--- src/rtl/uart_hex_entry_buffer.sv ---
// uart_hex_entry_buffer
//   Collects ASCII hex digits from the UART receiver into a shadow register
//   and supports line editing: Backspace drops the last digit and Escape
//   clears the entry. Enter copies the shadow into the committed `num` bus
//   that drives the seven-segment display controller. The display only ever
//   sees committed values. The `shadow` output lets the echo logic follow
//   keystrokes as they are typed.
//
//   Build option:
//     UART_HEX_AUTO_COMMIT_EN - the digit that fills the shadow also commits
//                               it on the same edge. FULL is never held and
//                               ovf is tied low.
//
//   Every update happens on the clk edge that samples rx_valid=1. Results
//   appear one cycle later. Back-to-back bytes are accepted without stalls.
module uart_hex_entry_buffer #(
   parameter int unsigned NUM_DIGITS = 6,
   parameter logic [7:0]  CR_CODE    = 8'h0D,
   parameter logic [7:0]  BS_CODE    = 8'h08,
   parameter logic [7:0]  ESC_CODE   = 8'h1B
) (
   input  logic                    clk,
   input  logic                    rst,
   input  logic [7:0]              rx_data,
   input  logic                    rx_valid,
   output logic [4*NUM_DIGITS-1:0] num,
   output logic                    num_valid,
   output logic [4*NUM_DIGITS-1:0] shadow,
   output logic [2:0]              digit_cnt,
   output logic                    err,
   output logic                    ovf
);

   localparam int unsigned W        = 4 * NUM_DIGITS;
   localparam logic [2:0]  FULL_CNT = 3'(NUM_DIGITS);

   // Entry state follows the digit count: none, some, or all digits typed.
   typedef enum logic [1:0] {
      ST_IDLE,
      ST_ENTRY,
      ST_FULL
   } state_t;

   // Classification of a received byte.
   typedef enum logic [2:0] {
      BYTE_HEX,
      BYTE_CR,
      BYTE_BS,
      BYTE_ESC,
      BYTE_OTHER
   } byte_class_t;

   state_t      state_q, state_d;
   logic [W-1:0] shadow_q, shadow_d;
   logic [W-1:0] num_q, num_d;
   logic [2:0]  cnt_q, cnt_d;
   logic        num_valid_q, num_valid_d;
   logic        err_q, err_d;
`ifndef UART_HEX_AUTO_COMMIT_EN
   logic        ovf_q, ovf_d;
`endif

   byte_class_t byte_class;
   logic [3:0]  nibble;
   logic [W-1:0] shadow_shifted;
   logic [2:0]  cnt_inc;
   logic [2:0]  cnt_dec;

   // Classify the incoming byte and extract its hex value.
   always_comb begin
      // NOTE: every output of a combinational block gets a default first, so
      // no path leaves it unassigned and no latch is inferred.
      byte_class = BYTE_OTHER;
      nibble     = 4'h0;
      if (rx_data >= 8'h30 && rx_data <= 8'h39) begin
         byte_class = BYTE_HEX;
         nibble     = rx_data[3:0];
      end else if ((rx_data >= 8'h41 && rx_data <= 8'h46) ||
                   (rx_data >= 8'h61 && rx_data <= 8'h66)) begin
         // 'A'/'a' have low nibble 1, so adding 9 yields 10..15.
         byte_class = BYTE_HEX;
         nibble     = rx_data[3:0] + 4'd9;
      end else if (rx_data == CR_CODE) begin
         byte_class = BYTE_CR;
      end else if (rx_data == BS_CODE) begin
         byte_class = BYTE_BS;
      end else if (rx_data == ESC_CODE) begin
         byte_class = BYTE_ESC;
      end
   end

   // New digits enter at the least significant end; older digits move up.
   assign shadow_shifted = {shadow_q[W-5:0], nibble};
   assign cnt_inc        = cnt_q + 3'd1;
   assign cnt_dec        = cnt_q - 3'd1;

   // Next-state logic for the entry FSM and every registered output.
   always_comb begin
      state_d     = state_q;
      shadow_d    = shadow_q;
      num_d       = num_q;
      cnt_d       = cnt_q;
      num_valid_d = 1'b0;
      err_d       = 1'b0;
`ifndef UART_HEX_AUTO_COMMIT_EN
      ovf_d       = ovf_q;
`endif

      if (rx_valid) begin
         unique case (byte_class)
            BYTE_HEX: begin
               if (state_q == ST_FULL) begin
`ifndef UART_HEX_AUTO_COMMIT_EN
                  // The shadow is full, so the digit is dropped and the loss
                  // is remembered until the entry is committed or cleared.
                  ovf_d = 1'b1;
`endif
               end else begin
`ifdef UART_HEX_AUTO_COMMIT_EN
                  if (cnt_inc == FULL_CNT) begin
                     num_d       = shadow_shifted;
                     num_valid_d = 1'b1;
                     shadow_d    = '0;
                     cnt_d       = 3'd0;
                     state_d     = ST_IDLE;
                  end else begin
                     shadow_d = shadow_shifted;
                     cnt_d    = cnt_inc;
                     state_d  = ST_ENTRY;
                  end
`else
                  shadow_d = shadow_shifted;
                  cnt_d    = cnt_inc;
                  state_d  = (cnt_inc == FULL_CNT) ? ST_FULL : ST_ENTRY;
`endif
               end
            end

            BYTE_CR: begin
               // Enter with nothing typed leaves the display untouched.
               if (state_q != ST_IDLE) begin
                  num_d       = shadow_q;
                  num_valid_d = 1'b1;
                  shadow_d    = '0;
                  cnt_d       = 3'd0;
                  state_d     = ST_IDLE;
`ifndef UART_HEX_AUTO_COMMIT_EN
                  ovf_d       = 1'b0;
`endif
               end
            end

            BYTE_BS: begin
               // Deleting a digit does not clear a prior overflow.
               if (state_q != ST_IDLE) begin
                  shadow_d = shadow_q >> 4;
                  cnt_d    = cnt_dec;
                  state_d  = (cnt_dec == 3'd0) ? ST_IDLE : ST_ENTRY;
               end
            end

            BYTE_ESC: begin
               shadow_d = '0;
               cnt_d    = 3'd0;
               state_d  = ST_IDLE;
`ifndef UART_HEX_AUTO_COMMIT_EN
               ovf_d    = 1'b0;
`endif
            end

            default: begin
               err_d = 1'b1;
            end
         endcase
      end
   end

   // State register. Reset discards any partial entry and the committed value.
   always_ff @(posedge clk or posedge rst) begin
      if (rst) begin
         state_q     <= ST_IDLE;
         shadow_q    <= '0;
         num_q       <= '0;
         cnt_q       <= 3'd0;
         num_valid_q <= 1'b0;
         err_q       <= 1'b0;
`ifndef UART_HEX_AUTO_COMMIT_EN
         ovf_q       <= 1'b0;
`endif
      end else begin
         // NOTE: sequential state uses non-blocking assignments, so every
         // register samples pre-edge values regardless of statement order.
         state_q     <= state_d;
         shadow_q    <= shadow_d;
         num_q       <= num_d;
         cnt_q       <= cnt_d;
         num_valid_q <= num_valid_d;
         err_q       <= err_d;
`ifndef UART_HEX_AUTO_COMMIT_EN
         ovf_q       <= ovf_d;
`endif
      end
   end

   assign num       = num_q;
   assign num_valid = num_valid_q;
   assign shadow    = shadow_q;
   assign digit_cnt = cnt_q;
   assign err       = err_q;
`ifdef UART_HEX_AUTO_COMMIT_EN
   assign ovf       = 1'b0;
`else
   assign ovf       = ovf_q;
`endif

endmodule
--- config.mk ---
export PLATFORM = asap7
export DESIGN_NAME = uart_hex_entry_buffer
export DESIGN_NICKNAME = d
export VERILOG_FILES = /design/src/rtl/uart_hex_entry_buffer.sv
export SDC_FILE = /design/constraint.sdc
export NUM_CORES = 1
export LEC_CHECK = 0
export BUFFER_PORTS_ARGS = -buffer_cell BUFx4_ASAP7_75t_R
export CAP_MARGIN = 5
export CORE_AREA = 1 1 10.6 10.8
export CORNER = TC
export DETAILED_ROUTE_END_ITERATION = 8
export DIE_AREA = 0 0 11.6 11.8
export HOLD_SLACK_MARGIN = 12.0
export MAX_ROUTING_LAYER = M5
export PLACE_DENSITY = 0.74
export SLEW_MARGIN = 25
export SYNTH_ARGS = -nofsm -noshare
export SYNTH_HDL_FRONTEND = slang
export SYNTH_SLANG_ARGS = --single-unit
--- constraint.sdc ---
# times in ps, capacitances in fF
create_clock -name clk -period 767 [get_ports clk]
set_clock_uncertainty 15 [all_clocks]
set_input_delay 153.4 -clock clk [delete_from_list [all_inputs] [get_ports clk]]
set_output_delay 153.4 -clock clk [all_outputs]
set_load 0.5 [all_outputs]
# After elaboration in Yosys (flattened, before gate mapping)
# Cells that the tools add are included.
word_totals:
  wordCells: 70
  ff_bits: 56
  output_inout_bits: 54
op_classes:
  magnitude_cmp: 6
  n_reduce_logical: 13
  eq_ne: 12
  addsub: 3
  mux: 29
ops:
  columns: ["op", "count"]
  rows:
  - ["one-hot mux 24 bit (4 select lines)", 1]
  - ["2-to-1 mux 24 bit", 3]
  - ["2-to-1 mux 3 bit", 8]
  - ["equality test 8 x 4 -> 1 bit, second input constant", 2]
  - ["greater-or-equal comparator 8 x 7 -> 1 bit, second input constant", 2]
  - ["less-or-equal comparator 8 x 7 -> 1 bit, second input constant", 2]
  - ["one-hot mux 3 bit (4 select lines)", 1]
  - ["equality test 8 x 5 -> 1 bit, second input constant", 1]
  - ["greater-or-equal comparator 8 x 6 -> 1 bit, second input constant", 1]
  - ["less-or-equal comparator 8 x 6 -> 1 bit, second input constant", 1]
  - ["2-to-1 mux 1 bit", 8]
  - ["2-to-1 mux 2 bit", 4]
  - ["2-to-1 mux 4 bit", 2]
  - ["inequality test 2 bit, second input constant", 4]
  - ["one-hot mux 2 bit (4 select lines)", 1]
  - ["equality test 3 x 2 -> 1 bit, second input constant", 2]
  - ["zero test 3 bit", 2]
  - ["AND reduction 5 bit", 1]
  - ["adder 4 bit, second input constant", 1]
  - ["AND reduction 4 bit", 1]
  - ["nonzero test 4 bit", 1]
  - ["OR reduction 4 bit", 1]
  - ["adder 3 x 1 -> 3 bit, second input constant", 1]
  - ["equality test 3 x 1 -> 1 bit, second input constant", 1]
  - ["9 further kinds", 11]

# Depth between registers and ports, before layout
# Gate-level depths: netlist of the first run.
logic_depth:
  ltp_word: 10
  ltp_mapped: 9
  mapped_depth_nobuf: 7

# Worst setup path before layout of the first run
# Ideal clock, no wire load.
synth_timing:
  path_kind: "in2reg"
  startpoint: "input rx_data[7]"
  endpoint: "register shadow_q[10] (netlist: shadow[10])"
  n_path_buf: 1
  required_time_ps: 726.2
  path_stages: 8
  slack_ps: 337.4
  t_arrival_ps: 388.8
  path_cell_list: "OR3x1 -> OR4x1 -> OA21x2 -> OA21x2 -> AO22x2 -> BUFx6f -> OA211x2 -> AOI21x1"
synth_between:
  elab_chain_cells: 9
synth_lines:
  columns: ["element", "line_no", "rtl"]
  rows:
  - ["start, declared", "24", "input logic [7:0] rx_data,"]
  - ["branches (longest 5 deep; another with greater-or-equal comparator 8 x 7 -> 1 bit)", null, null]
  - ["2-to-1 mux 3 bit *", "75", "if (rx_data >= 8'h30 && rx_data <= 8'h39) begin"]
  - ["equality test 3 x 2 -> 1 bit (tied with other cells)", "110", "unique case (byte_class)"]
  - ["nonzero test 4 bit (no source line) or inequality test 2 bit (tied branches)", null, null]
  - ["AND reduction 5 bit (no source line)", null, null]
  - ["end signal, assigned", "194", "shadow_q <= shadow_d;"]
  - ["end, declared", "54", "logic [W-1:0] shadow_q, shadow_d;"]
# Mark *: on every way between the ends.
# A chain may end at the register's enable or synchronous reset.

# Worst setup path in the final report of the first run
layout_timing:
  startpoint: "input rx_data[5]"
  endpoint: "register cnt_q[1] (netlist: digit_cnt[1])"
layout_between:
  elab_chain_cells: 9
layout_lines:
  columns: ["element", "line_no", "rtl"]
  rows:
  - ["branches (longest 5 deep; another with greater-or-equal comparator 8 x 7 -> 1 bit)", null, null]
  - ["2-to-1 mux 3 bit *", "75", null]
  - ["equality test 3 x 2 -> 1 bit (tied with other cells)", "110", null]
  - ["nonzero test 4 bit (no source line) or inequality test 2 bit (tied branches)", null, null]
  - ["AND reduction 5 bit (no source line)", null, null]
  - ["end signal, assigned", "196", "cnt_q <= cnt_d;"]
  - ["end, declared", "56", "logic [2:0] cnt_q, cnt_d;"]
# Marked as above.

==> qor.csv, run 1 <==
metric;value;unit
hpwl;630.7;µm
tightest_slew;175.1;ps
synth_common_cells;66 x INVx1, 56 x DFFASRHQNx1, 29 x NAND2x1, 29 x OA21x2, 24 x AOI21x1;
synth.distinct_cells;32;
grt_pass1_vias;3060;
cts_sinks;56;
grt_pass1_wl;1.437;mm
critPathBufInv;2;
grt_max_degree;57;
rsz0062_at_grt;false;
pre_cts_ws;220.3;ps
synth-async-reset-ratio;100.0;%
avgViaCountPerCell;6.518;
gr-total-overflow;0;
p_switching;0.08509;mW
nets;453;
power_frac_seq;49.1;%
core_region_area;92.90;µm²
end_kind;flip-flop;
cts_tree;built;
routed-via-count;3350;
clk_path_buf_depth;2;
fp.dieH;11.80;µm
crit_path_max_fanout;21;
maxCapViolations;0;
status;finished clean;
initial_core_util;49.14;%
ant_nets;0;
max_freq;2062;MHz
yosysMostFrequentCell;INVx1;
row_count;36;
crit_path_top_delay_cell;OAI22x1;
final_cells;514;
synth_flop_cell;DFFASRHQNx1;
p_int;0.1636;mW
diodes;0;
cts-resized-gates;0;
insertion_delay;60;ps
worst_slack;282.0;ps
worstPathArrival;528;ps
htree_levels;2;
synthTopCellsByArea;DFFASRHQNx1 47%, OA21x2 6.5%, INVx1 6.3%;
syn_inst;334;
ios;65;
drive_above_1_share;31.90;%
slew_headroom;45.28;%
ys_ff_latch;56;
postPlaceCellArea;54.86;µm²
fin_crit;485.0;ps
power_frac_comb;34.9;%
cp.required;809;ps
track_usage;10.34;%
cts_setup_buffers;0;
yosys.area.top_type;DFFASRHQNx1;
final.setup.tns;0;ps
dr.pass1.iters;4;
yosysTopAreaCellShare;46.50;%
hold_buffers;0;
critPathMaxStageDelay;75;ps
p_per_area;4440;mW/mm²
finalWeightedCongestion;0.5876;
wl_per_cell;1.710;µm
crit_top_cell;OR3x1;
switching_share;34.21;%
synth_area_per_cell;0.1367;µm²
hold_viol_final;0;
vdd_drop_max;0.001100;V
io_buffers;64;
netlist_area;45.65;µm²
routed_wl;879;µm
yosysSeqAreaShare;46.50;%
cts_inserted_buffers;5;
power_frac_clock;16.0;%
setup-violations-final;0;
drc;0;
path_clk_slew;48;ps
root_buffer;BUFx2;
die_x;11.60;µm
hp-class;flip-flop to flip-flop;
period_share;63.24;%
place_inst;505;
path_cells;BUFx4 -> OR3x1 -> OR3x1 -> OAI22x1 -> AOI22x1 -> BUFx3 -> AND2x2 -> OR3x1;
p_leak;47.65;nW
drtIter0Drc;55;
cp-start-kind;input pin;
cpLargestDelayFamily;simple AND/OR/NAND/NOR gates;
worst-setup-path-type;input pin to flip-flop;
die_area;136.9;µm²
yosysWarnings;1;
finalInstanceArea;56.02;µm²
power;0.2487;mW
slew_violations;0;
area_growth;22.71;%
per-layer routing:
| metal | global-route usage (%) | wire, µm | vias up |
|---|---|---|---|
| M3 | 16.22 | 441 | 206 |
| M2 | 18.31 | 327 | 1851 |
| M7 | - | 0 | - |
| M5 | 2.053 | 27 | 0 |
| M6 | - | 0 | 0 |
| M4 | 2.239 | 82 | 33 |
| M1 | - | - | 1260 |
area by class of cell:
class | count | area (µm²)
clock inverter | 1 | 0.08748
tie | 56 | 2.449
clock buffer | 6 | 0.5686
tap | 72 | 2.100
fill | 540 | 36.89
sequential | 56 | 21.23
multi-input combinational | 189 | 19.48
inverter | 66 | 2.901
timing repair buffer | 68 | 7.203
stage by stage:
stage / hold WS [ps] / util, %
6_report: 41.73 / 60.30
5_1_grt: 44.92 / 60.30
4_1_cts: 42.47 / 59.76
3_5_place_dp: 44.65 / 59.06
3_3_place_gp: 43.79 / 59.06
2_1_floorplan: 41.03 / -
final timing paths:
kind	from	endpoint	slack [ps]	cells past startpoint
worst max-delay path	rx_data[5]	digit_cnt[1]$_DFFE_PP0P_	282	8
worst min-delay path	ovf$_DFFE_PP0P_	ovf$_DFFE_PP0P_	42	1
worst max register to register	state_q[1]$_DFFE_PP0P_	shadow[5]$_DFFE_PP0P_	383	7
worst min register to register	ovf$_DFFE_PP0P_	ovf$_DFFE_PP0P_	42	1
max in group asynchronous	rst	err$_DFF_PP0_	542	4
min in group asynchronous	rst	num[8]$_DFFE_PP0P_	90	2
state kept, by name, summed over array words and instances (netlist names):
name       count
digit_cnt      3
ovf            1
err            1
num           24
shadow        24
num_valid      1
state_q        2
cells in the final DEF (no fill, tap or decap), types with 6 or more instances in the layout:
cell	count
OR4x1	6
AOI21x1	24
AND2x2	9
AO21x1	9
BUFx4	64
OR3x1	23
AND4x1	6
AND3x1	11
INVx1	65
TIEHIx1	56
OA21x2	29
NAND2x1	29
OA211x2	18
DFFASRHQNx1	56
logic make-up (layout without fill, tap and decap cells):
kind of cell	count (synthesis)	count (layout)	synth area share, %
xor gates and xnor gates	2	2	0.7027
buffers and inverters	88	141	10.73
DFF	56	56	46.50
and+or+nand+nor	93	93	18.56
AOI/OAI and AO/OA	94	94	23.41
other	1	56	0.09582
worst reg2reg max path: stages (launching register included):
cell	delay [ps]
DFFASRHQNx1	82
NAND2x1	22
OR4x1	41
OA21x2	34
OA21x2	25
AO22x2	61
OA211x2	70
AOI21x1	14
power by group through the flow:
| stage | registers, mW | logic [mW] | clock network [mW] |
|---|---|---|---|
| after floorplan | 0.118 | 0.0533 | 0 |
| after global placement | 0.125 | 0.0860 | 0 |
| after detailed placement | 0.125 | 0.0866 | 0 |
| after CTS | 0.122 | 0.0869 | 0.0398 |
| after global routing | 0.124 | 0.0917 | 0.0424 |
| final | 0.122 | 0.0868 | 0.0397 |
Power figures use the tool's default switching activity.
==> inputs of run 2 (changes only) <==
--- a/config.mk
+++ b/config.mk
@@ -5,15 +5,16 @@
 export SDC_FILE = /design/constraint.sdc
 export NUM_CORES = 1
 export LEC_CHECK = 0
+export ABC_AREA = 1
 export BUFFER_PORTS_ARGS = -buffer_cell BUFx4_ASAP7_75t_R
 export CAP_MARGIN = 5
-export CORE_AREA = 1 1 10.6 10.8
+export CORE_AREA = 1 1 11.4 11.6
 export CORNER = TC
 export DETAILED_ROUTE_END_ITERATION = 8
-export DIE_AREA = 0 0 11.6 11.8
+export DIE_AREA = 0 0 12.4 12.6
 export HOLD_SLACK_MARGIN = 12.0
 export MAX_ROUTING_LAYER = M5
-export PLACE_DENSITY = 0.74
+export PLACE_DENSITY = 0.73
 export SLEW_MARGIN = 25
 export SYNTH_ARGS = -nofsm -noshare
 export SYNTH_HDL_FRONTEND = slang
==> constraint.sdc (replaced) <==
# times in ps, capacitances in fF
create_clock -name clk -period 480 [get_ports clk]
set_clock_uncertainty 15 [all_clocks]
set_input_delay 96 -clock clk [delete_from_list [all_inputs] [get_ports clk]]
set_output_delay 96 -clock clk [all_outputs]
set_load 0.5 [all_outputs]
==> qor.csv, run 2 <==
metric;value;unit;change
row_count;38;;was 36
end_kind;flip-flop;;unchanged
cts_inserted_buffers;5;;unchanged
cts_sinks;56;;unchanged
core_region_area;106.4;µm²;was 92.90 µm²
ys_ff_latch;56;;unchanged
cts_setup_buffers;0;;unchanged
fillCellCount;578;;was 540
hold_buffers;0;;unchanged
top_layer;M5;;unchanged
fin_crit;358.5;ps;
critPathMaxStageDelay;45;ps;was 75 ps
worst_r2r_startpoint;state_q[1]$_DFFE_PP0P_;;unchanged
r2r_cells;7;;unchanged
cp.required;507;ps;was 809 ps
netlist_area;53.52;µm²;was 45.65 µm²
setup-violations-final;0;;unchanged
root_buffer;BUFx2;;unchanged
crit_path_top_delay_cell;BUFx3;;was OAI22x1
period_share;74.69;%;
synth.distinct_cells;26;;was 32
io_buffers;64;;unchanged
ios;65;;unchanged
routed-via-count;3733;;was 3350
final_common_cell;INVx1;;unchanged
maxCapViolations;0;;unchanged
yosysTopAreaCellShare;39.66;%;was 46.50%
synth-async-reset-ratio;100.0;%;unchanged
startpoint;rx_data[7];;was rx_data[5]
synth_common_cells;74 x INVx1, 56 x DFFASRHQNx1, 44 x NOR2x1, 37 x NAND2x1, 31 x AOI21x1;;was 66 x INVx1, 56 x DFFASRHQNx1, 29 x NAND2x1, 29 x OA21x2, 24 x AOI21x1
die_area;156.2;µm²;was 136.9 µm²
hpwl;778.2;µm;was 630.7 µm
layout_common_cells;73 x INVx1, 64 x BUFx4, 56 x DFFASRHQNx1, 56 x TIEHIx1, 44 x NOR2x1;;was 65 x INVx1, 64 x BUFx4, 56 x DFFASRHQNx1, 56 x TIEHIx1
drive_above_1_share;20.61;%;was 31.90%
tightest_slew;87.37;ps;was 175.1 ps
status;finished clean;;unchanged
fp.dieH;12.60;µm;was 11.80 µm
max_freq;2789;MHz;
drtIter0Drc;48;;was 55
p_int;0.3135;mW;was 0.1636 mW
grt_pass1_wl;1.724;mm;was 1.437 mm
htree_levels;2;;unchanged
p_per_area;8118;mW/mm²;was 4440 mW/mm²
wl_per_cell;1.690;µm;was 1.710 µm
synthTopCellsByArea;DFFASRHQNx1 40%, NOR3x1 7.5%, NOR2x1 7.2%;;was DFFASRHQNx1 47%, OA21x2 6.5%, INVx1 6.3%
diodes;0;;unchanged
avgViaCountPerCell;6.222;;was 6.518
drc;0;;unchanged
initial_core_util;50.31;%;was 49.14%
switching_share;40.75;%;was 34.21%
p_switching;0.2156;mW;was 0.08509 mW
wl_m3;517;µm;was 441 µm
wl_m4;100;µm;was 82 µm
insertion_delay;60;ps;about the same
worst-setup-path-type;input pin to flip-flop;;unchanged
hold_viol_final;0;;unchanged
p_leak;50.07;nW;was 47.65 nW
grt_max_degree;30;;was 57
yosysSeqAreaShare;39.66;%;was 46.50%
synth_flop_cell;DFFASRHQNx1;;unchanged
gr-total-overflow;0;;unchanged
drt-m2-wl;376;µm;was 327 µm
vdd_drop_max;0.003834;V;was 0.001100 V
rsz0062_at_grt;false;;unchanged
yosys.area.top_type;DFFASRHQNx1;;unchanged
syn_inst;407;;was 334
dr.pass1.iters;2;;was 4
power_frac_comb;50.9;%;was 34.9%
finalWeightedCongestion;0.5449;;was 0.5876
power_frac_clock;12.4;%;was 16.0%
track_usage;10.80;%;was 10.34%
nets;534;;was 453
crit_path_max_fanout;10;;was 21
slew_violations;0;;unchanged
final.setup.tns;0;ps;unchanged
grt_pass1_vias;3587;;was 3060
die_x;12.40;µm;was 11.60 µm
cts_tree;built;;unchanged
cp-start-kind;input pin;;unchanged
routed_wl;1.014;mm;was 879 µm
worstPathArrival;385;ps;was 528 ps
power_frac_seq;36.8;%;was 49.1%
path_clk_slew;50;ps;was 48 ps
slew_headroom;72.70;%;was 45.28%
utilization;61.27;%;was 60.30%
yosysWarnings;1;;unchanged
area_growth;21.77;%;was 22.71%
ant_nets;0;;unchanged
path_cells;BUFx4 -> NOR2x1 -> INVx1 -> OR3x1 -> INVx1 -> NOR3x1 -> NOR2x2 -> BUFx3 -> NOR3x1 -> NOR2x1;;was BUFx4 -> OR3x1 -> OR3x1 -> OAI22x1 -> AOI22x1 -> BUFx3 -> AND2x2 -> OR3x1
yosysMostFrequentCell;INVx1;;unchanged
synth_area_per_cell;0.1315;µm²;was 0.1367 µm²
clk_path_buf_depth;2;;unchanged
cts-resized-gates;0;;unchanged
hp-class;input pin to asynchronous set/reset pin;;was flip-flop to flip-flop
## run 2: path summary, 6_finish.rpt
check	endpoint	slack, ps
max in group asynchronous	num[20]$_DFFE_PP0P_	312
worst max-delay path	shadow[3]$_DFFE_PP0P_	121
min in group clk	err$_DFF_PP0_	41
worst max register to register	shadow[7]$_DFFE_PP0P_	186
worst min-delay path	num[11]$_DFFE_PP0P_	33
worst min register to register	num[3]$_DFFE_PP0P_	52
## run 2: power groups by stage
stage               Combinational, mW  Sequential [mW]  Clock, mW
floorplan                       0.185            0.196          0
global placement                0.268            0.199          0
detailed placement              0.272            0.199          0
CTS                             0.272            0.195     0.0664
global route                    0.285            0.197     0.0700
finish                          0.269            0.195     0.0653
## run 2: area by class of cell
cell class | count | area (µm²) | share of cell area (%)
flip-flops and latches | 56 | 21.23 | 32.57
clock inverters | 1 | 0.07290 | 0.1119
inverters | 75 | 3.324 | 5.101
tie cells | 56 | 2.449 | 3.758
well taps | 76 | 2.216 | 3.400
repair buffers | 77 | 8.281 | 12.71
clock buffers | 7 | 0.6415 | 0.9843
multi-input cells | 252 | 26.96 | 41.36
## run 2: through the flow
step | power (mW) | worst slack, ps | instance area [µm²] | hold WS [ps] | cells
after floorplan | 0.3807 | 89.86 | 55.93 | 53.69 | 462
after detailed placement | 0.4708 | 54.51 | 64.46 | 54.85 | 592
after global placement | 0.4666 | 60.29 | 63.90 | 54.77 | 590
final | 0.5291 | 121.5 | 65.17 | 32.68 | 600
after global routing | 0.5524 | 112.7 | 65.17 | 29.71 | 600
after CTS | 0.5336 | 123.4 | 65.17 | 33.33 | 600
## run 2: critical path, delay by kind of cell
| family | cells | cell delay (ps) |
|---|---|---|
| buf+inv | 4 | 115 |
| simple gates | 6 | 171 |
## run 2: kinds of logic (layout without fill, tap and decap cells)
kind of cell	after synthesis	in the layout	share of synthesized area (%)
AOI/OAI and AO/OA	94	94	19.29
xor gates and xnor gates	4	4	1.199
buffers and inverters	98	160	9.888
DFF	56	56	39.66
other	1	56	0.08172
and+or+nand+nor	154	154	29.88
## run 2: routing by layer
metal  global-route usage [%]  up-vias
M1                          -     1455
M2                      19.94     2029
M3                      17.00      216
M4                      1.839       33
M5                      1.577        0
M6                          -        0
M7                          -        -
==> inputs of run 3 (changes only) <==
--- a/config.mk
+++ b/config.mk
@@ -14,7 +14,7 @@
 export DIE_AREA = 0 0 12.4 12.6
 export HOLD_SLACK_MARGIN = 12.0
 export MAX_ROUTING_LAYER = M5
-export PLACE_DENSITY = 0.73
+export PLACE_DENSITY = 0.76
 export SLEW_MARGIN = 25
 export SYNTH_ARGS = -nofsm -noshare
 export SYNTH_HDL_FRONTEND = slang
==> constraint.sdc (replaced) <==
# times in ps, capacitances in fF
create_clock -name clk -period 300 [get_ports clk]
set_clock_uncertainty 15 [all_clocks]
set_input_delay 60 -clock clk [delete_from_list [all_inputs] [get_ports clk]]
set_output_delay 60 -clock clk [all_outputs]
set_load 0.5 [all_outputs]
==> qor.csv, run 3 (same netlist as run 2, synthesis figures left out) <==
metric;value;unit;change
status;finished clean;;unchanged
insertion_delay;61;ps;was 60 ps
postPlaceCellArea;67.65;µm²;was 64.46 µm²
drc;0;;unchanged
die_area;156.2;µm²;unchanged
io_buffers;64;;unchanged
p_int;0.5228;mW;was 0.3135 mW
grt_pass1_wl;1.757;mm;was 1.724 mm
worstPathArrival;205;ps;was 385 ps
power_frac_clock;14.2;%;was 12.4%
cts_setup_buffers;0;;unchanged
worst_r2r_startpoint;state_q[1]$_DFFE_PP0P_;;unchanged
switching_share;40.10;%;was 40.75%
p_leak;56.98;nW;was 50.07 nW
layout_common_cells;71 x INVx1, 64 x BUFx4, 56 x DFFASRHQNx1, 56 x TIEHIx1, 43 x NOR2x1;;was 73 x INVx1, 64 x BUFx4, 56 x DFFASRHQNx1, 56 x TIEHIx1, 44 x NOR2x1
htree_levels;2;;unchanged
end_kind;output port;;was flip-flop
cp-start-kind;flip-flop;;was input pin
finalInstanceArea;68.74;µm²;was 65.17 µm²
power;0.8729;mW;was 0.5291 mW
avgViaCountPerCell;6.140;;was 6.222
r2r_end;shadow[20]$_DFFE_PP0P_;;was shadow[7]$_DFFE_PP0P_
p_per_area;12700;mW/mm²;was 8118 mW/mm²
wl_per_cell;1.646;µm;was 1.690 µm
final_common_cell;INVx1;;unchanged
cp.required;225;ps;was 507 ps
max_freq;3576;MHz;
core_region_area;106.4;µm²;unchanged
power_frac_seq;35.7;%;was 36.8%
place_inst;625;;was 592
fp.dieH;12.60;µm;unchanged
cts_sinks;56;;unchanged
row_count;38;;unchanged
fin_crit;279.7;ps;
p_switching;0.3501;mW;was 0.2156 mW
hp-class;input pin to asynchronous set/reset pin;;unchanged
path_clk_slew;48;ps;was 50 ps
power_frac_comb;50.2;%;was 50.9%
crit_path_max_fanout;4;;was 10
cts_tree;built;;unchanged
hold_viol_final;0;;unchanged
dr.pass1.iters;3;;was 2
period_share;93.22;%;
root_buffer;BUFx2;;unchanged
worst-setup-path-type;flip-flop to output port;;was input pin to flip-flop
area_growth;28.44;%;was 21.77%
slew_violations;0;;unchanged
initial_core_util;50.31;%;unchanged
clk_path_buf_depth;2;;unchanged
track_usage;11.07;%;was 10.80%
r2r_cells;7;;unchanged
final_cells;635;;was 600
ant_nets;0;;unchanged
utilization;64.62;%;was 61.27%
diodes;0;;unchanged
grt_max_degree;25;;was 30
r2r_setup_slack;33;ps;was 186 ps
maxCapViolations;0;;unchanged
hpwl;814.7;µm;was 778.2 µm
drtIter0Drc;53;;was 48
grt_pass1_vias;3732;;was 3587
drive_above_1_share;26.65;%;was 20.61%
cts_inserted_buffers;5;;unchanged
slew_headroom;71.55;%;was 72.70%
final.setup.tns;0;ps;unchanged
nets;569;;was 534
gr-total-overflow;0;;unchanged
tightest_slew;91.04;ps;was 87.37 ps
die_x;12.40;µm;unchanged
rsz0062_at_grt;false;;unchanged
routed_wl;1.045;mm;was 1.014 mm
finalWeightedCongestion;0.5847;;was 0.5449
routed-via-count;3899;;was 3733
ios;65;;unchanged
setup-violations-final;0;;unchanged
vdd_drop_max;0.005379;V;was 0.003834 V
-- run 3: repair_timing --
item                       in CTS  in global routing
setup endpoints to repair       0                  0
hold buffers                    2                  0
hold endpoints to repair       19                  0
resized for setup               0                  0
-- run 3: layer usage --
layer / wire [µm] / part of all wire (%) / vias up / GRT usage (%)
M1: - / - / 1525 / -
M2: 379 / 36 / 2158 / 19.41
M3: 552 / 53 / 180 / 17.69
M4: 86 / 8.2 / 36 / 2.150
M5: 28 / 2.7 / 0 / 2.121
M6: 0 / 0 / 0 / -
M7: 0 / 0 / - / -
-- run 3: power by group through the flow --
stage | logic, mW | clock network (mW) | registers (mW)
floorplan | 0.294 | 0 | 0.313
global placement | 0.435 | 0 | 0.318
detailed placement | 0.439 | 0 | 0.319
CTS | 0.441 | 0.124 | 0.312
global route | 0.462 | 0.131 | 0.316
finish | 0.438 | 0.124 | 0.312
-- run 3: stage by stage --
step,worst slack (ps),hold slack [ps]
2_1_floorplan,-40.08,47.34
3_3_place_gp,-33.10,54.66
3_5_place_dp,-39.03,54.94
4_1_cts,19.70,17.19
5_1_grt,10.75,15.86
6_report,20.33,16.51
-- run 3: how the worst max path moves through the flow --
stage,from,end,slack [ps],cells after the start
2_1_floorplan,rx_data[3],shadow[17]$_DFFE_PP0P_,-40,11
3_3_place_gp,rx_data[2],shadow[13]$_DFFE_PP0P_,-33,12
6_report,digit_cnt[2]$_DFFE_PP0P_,digit_cnt[2],20,2
5_1_grt,shadow[7]$_DFFE_PP0P_,shadow[7],11,2
4_1_cts,digit_cnt[2]$_DFFE_PP0P_,digit_cnt[2],20,2
3_5_place_dp,rx_data[7],digit_cnt[2]$_DFFE_PP0P_,-39,10
-- run 3: layout make-up --
class	count	area [µm²]
Sequential cell	56	21.23
Tap cell	76	2.216
Clock buffer	8	0.9477
Inverter	75	3.353
Fill cell	563	37.63
Multi-Input combinational cell	252	27.15
Tie cell	56	2.449
Timing Repair Buffer	112	11.40
-- run 3: worst max-delay path: stages, from the launching register on --
cell         delay [ps]
DFFASRHQNx1          80
INVx1                31
BUFx4                33
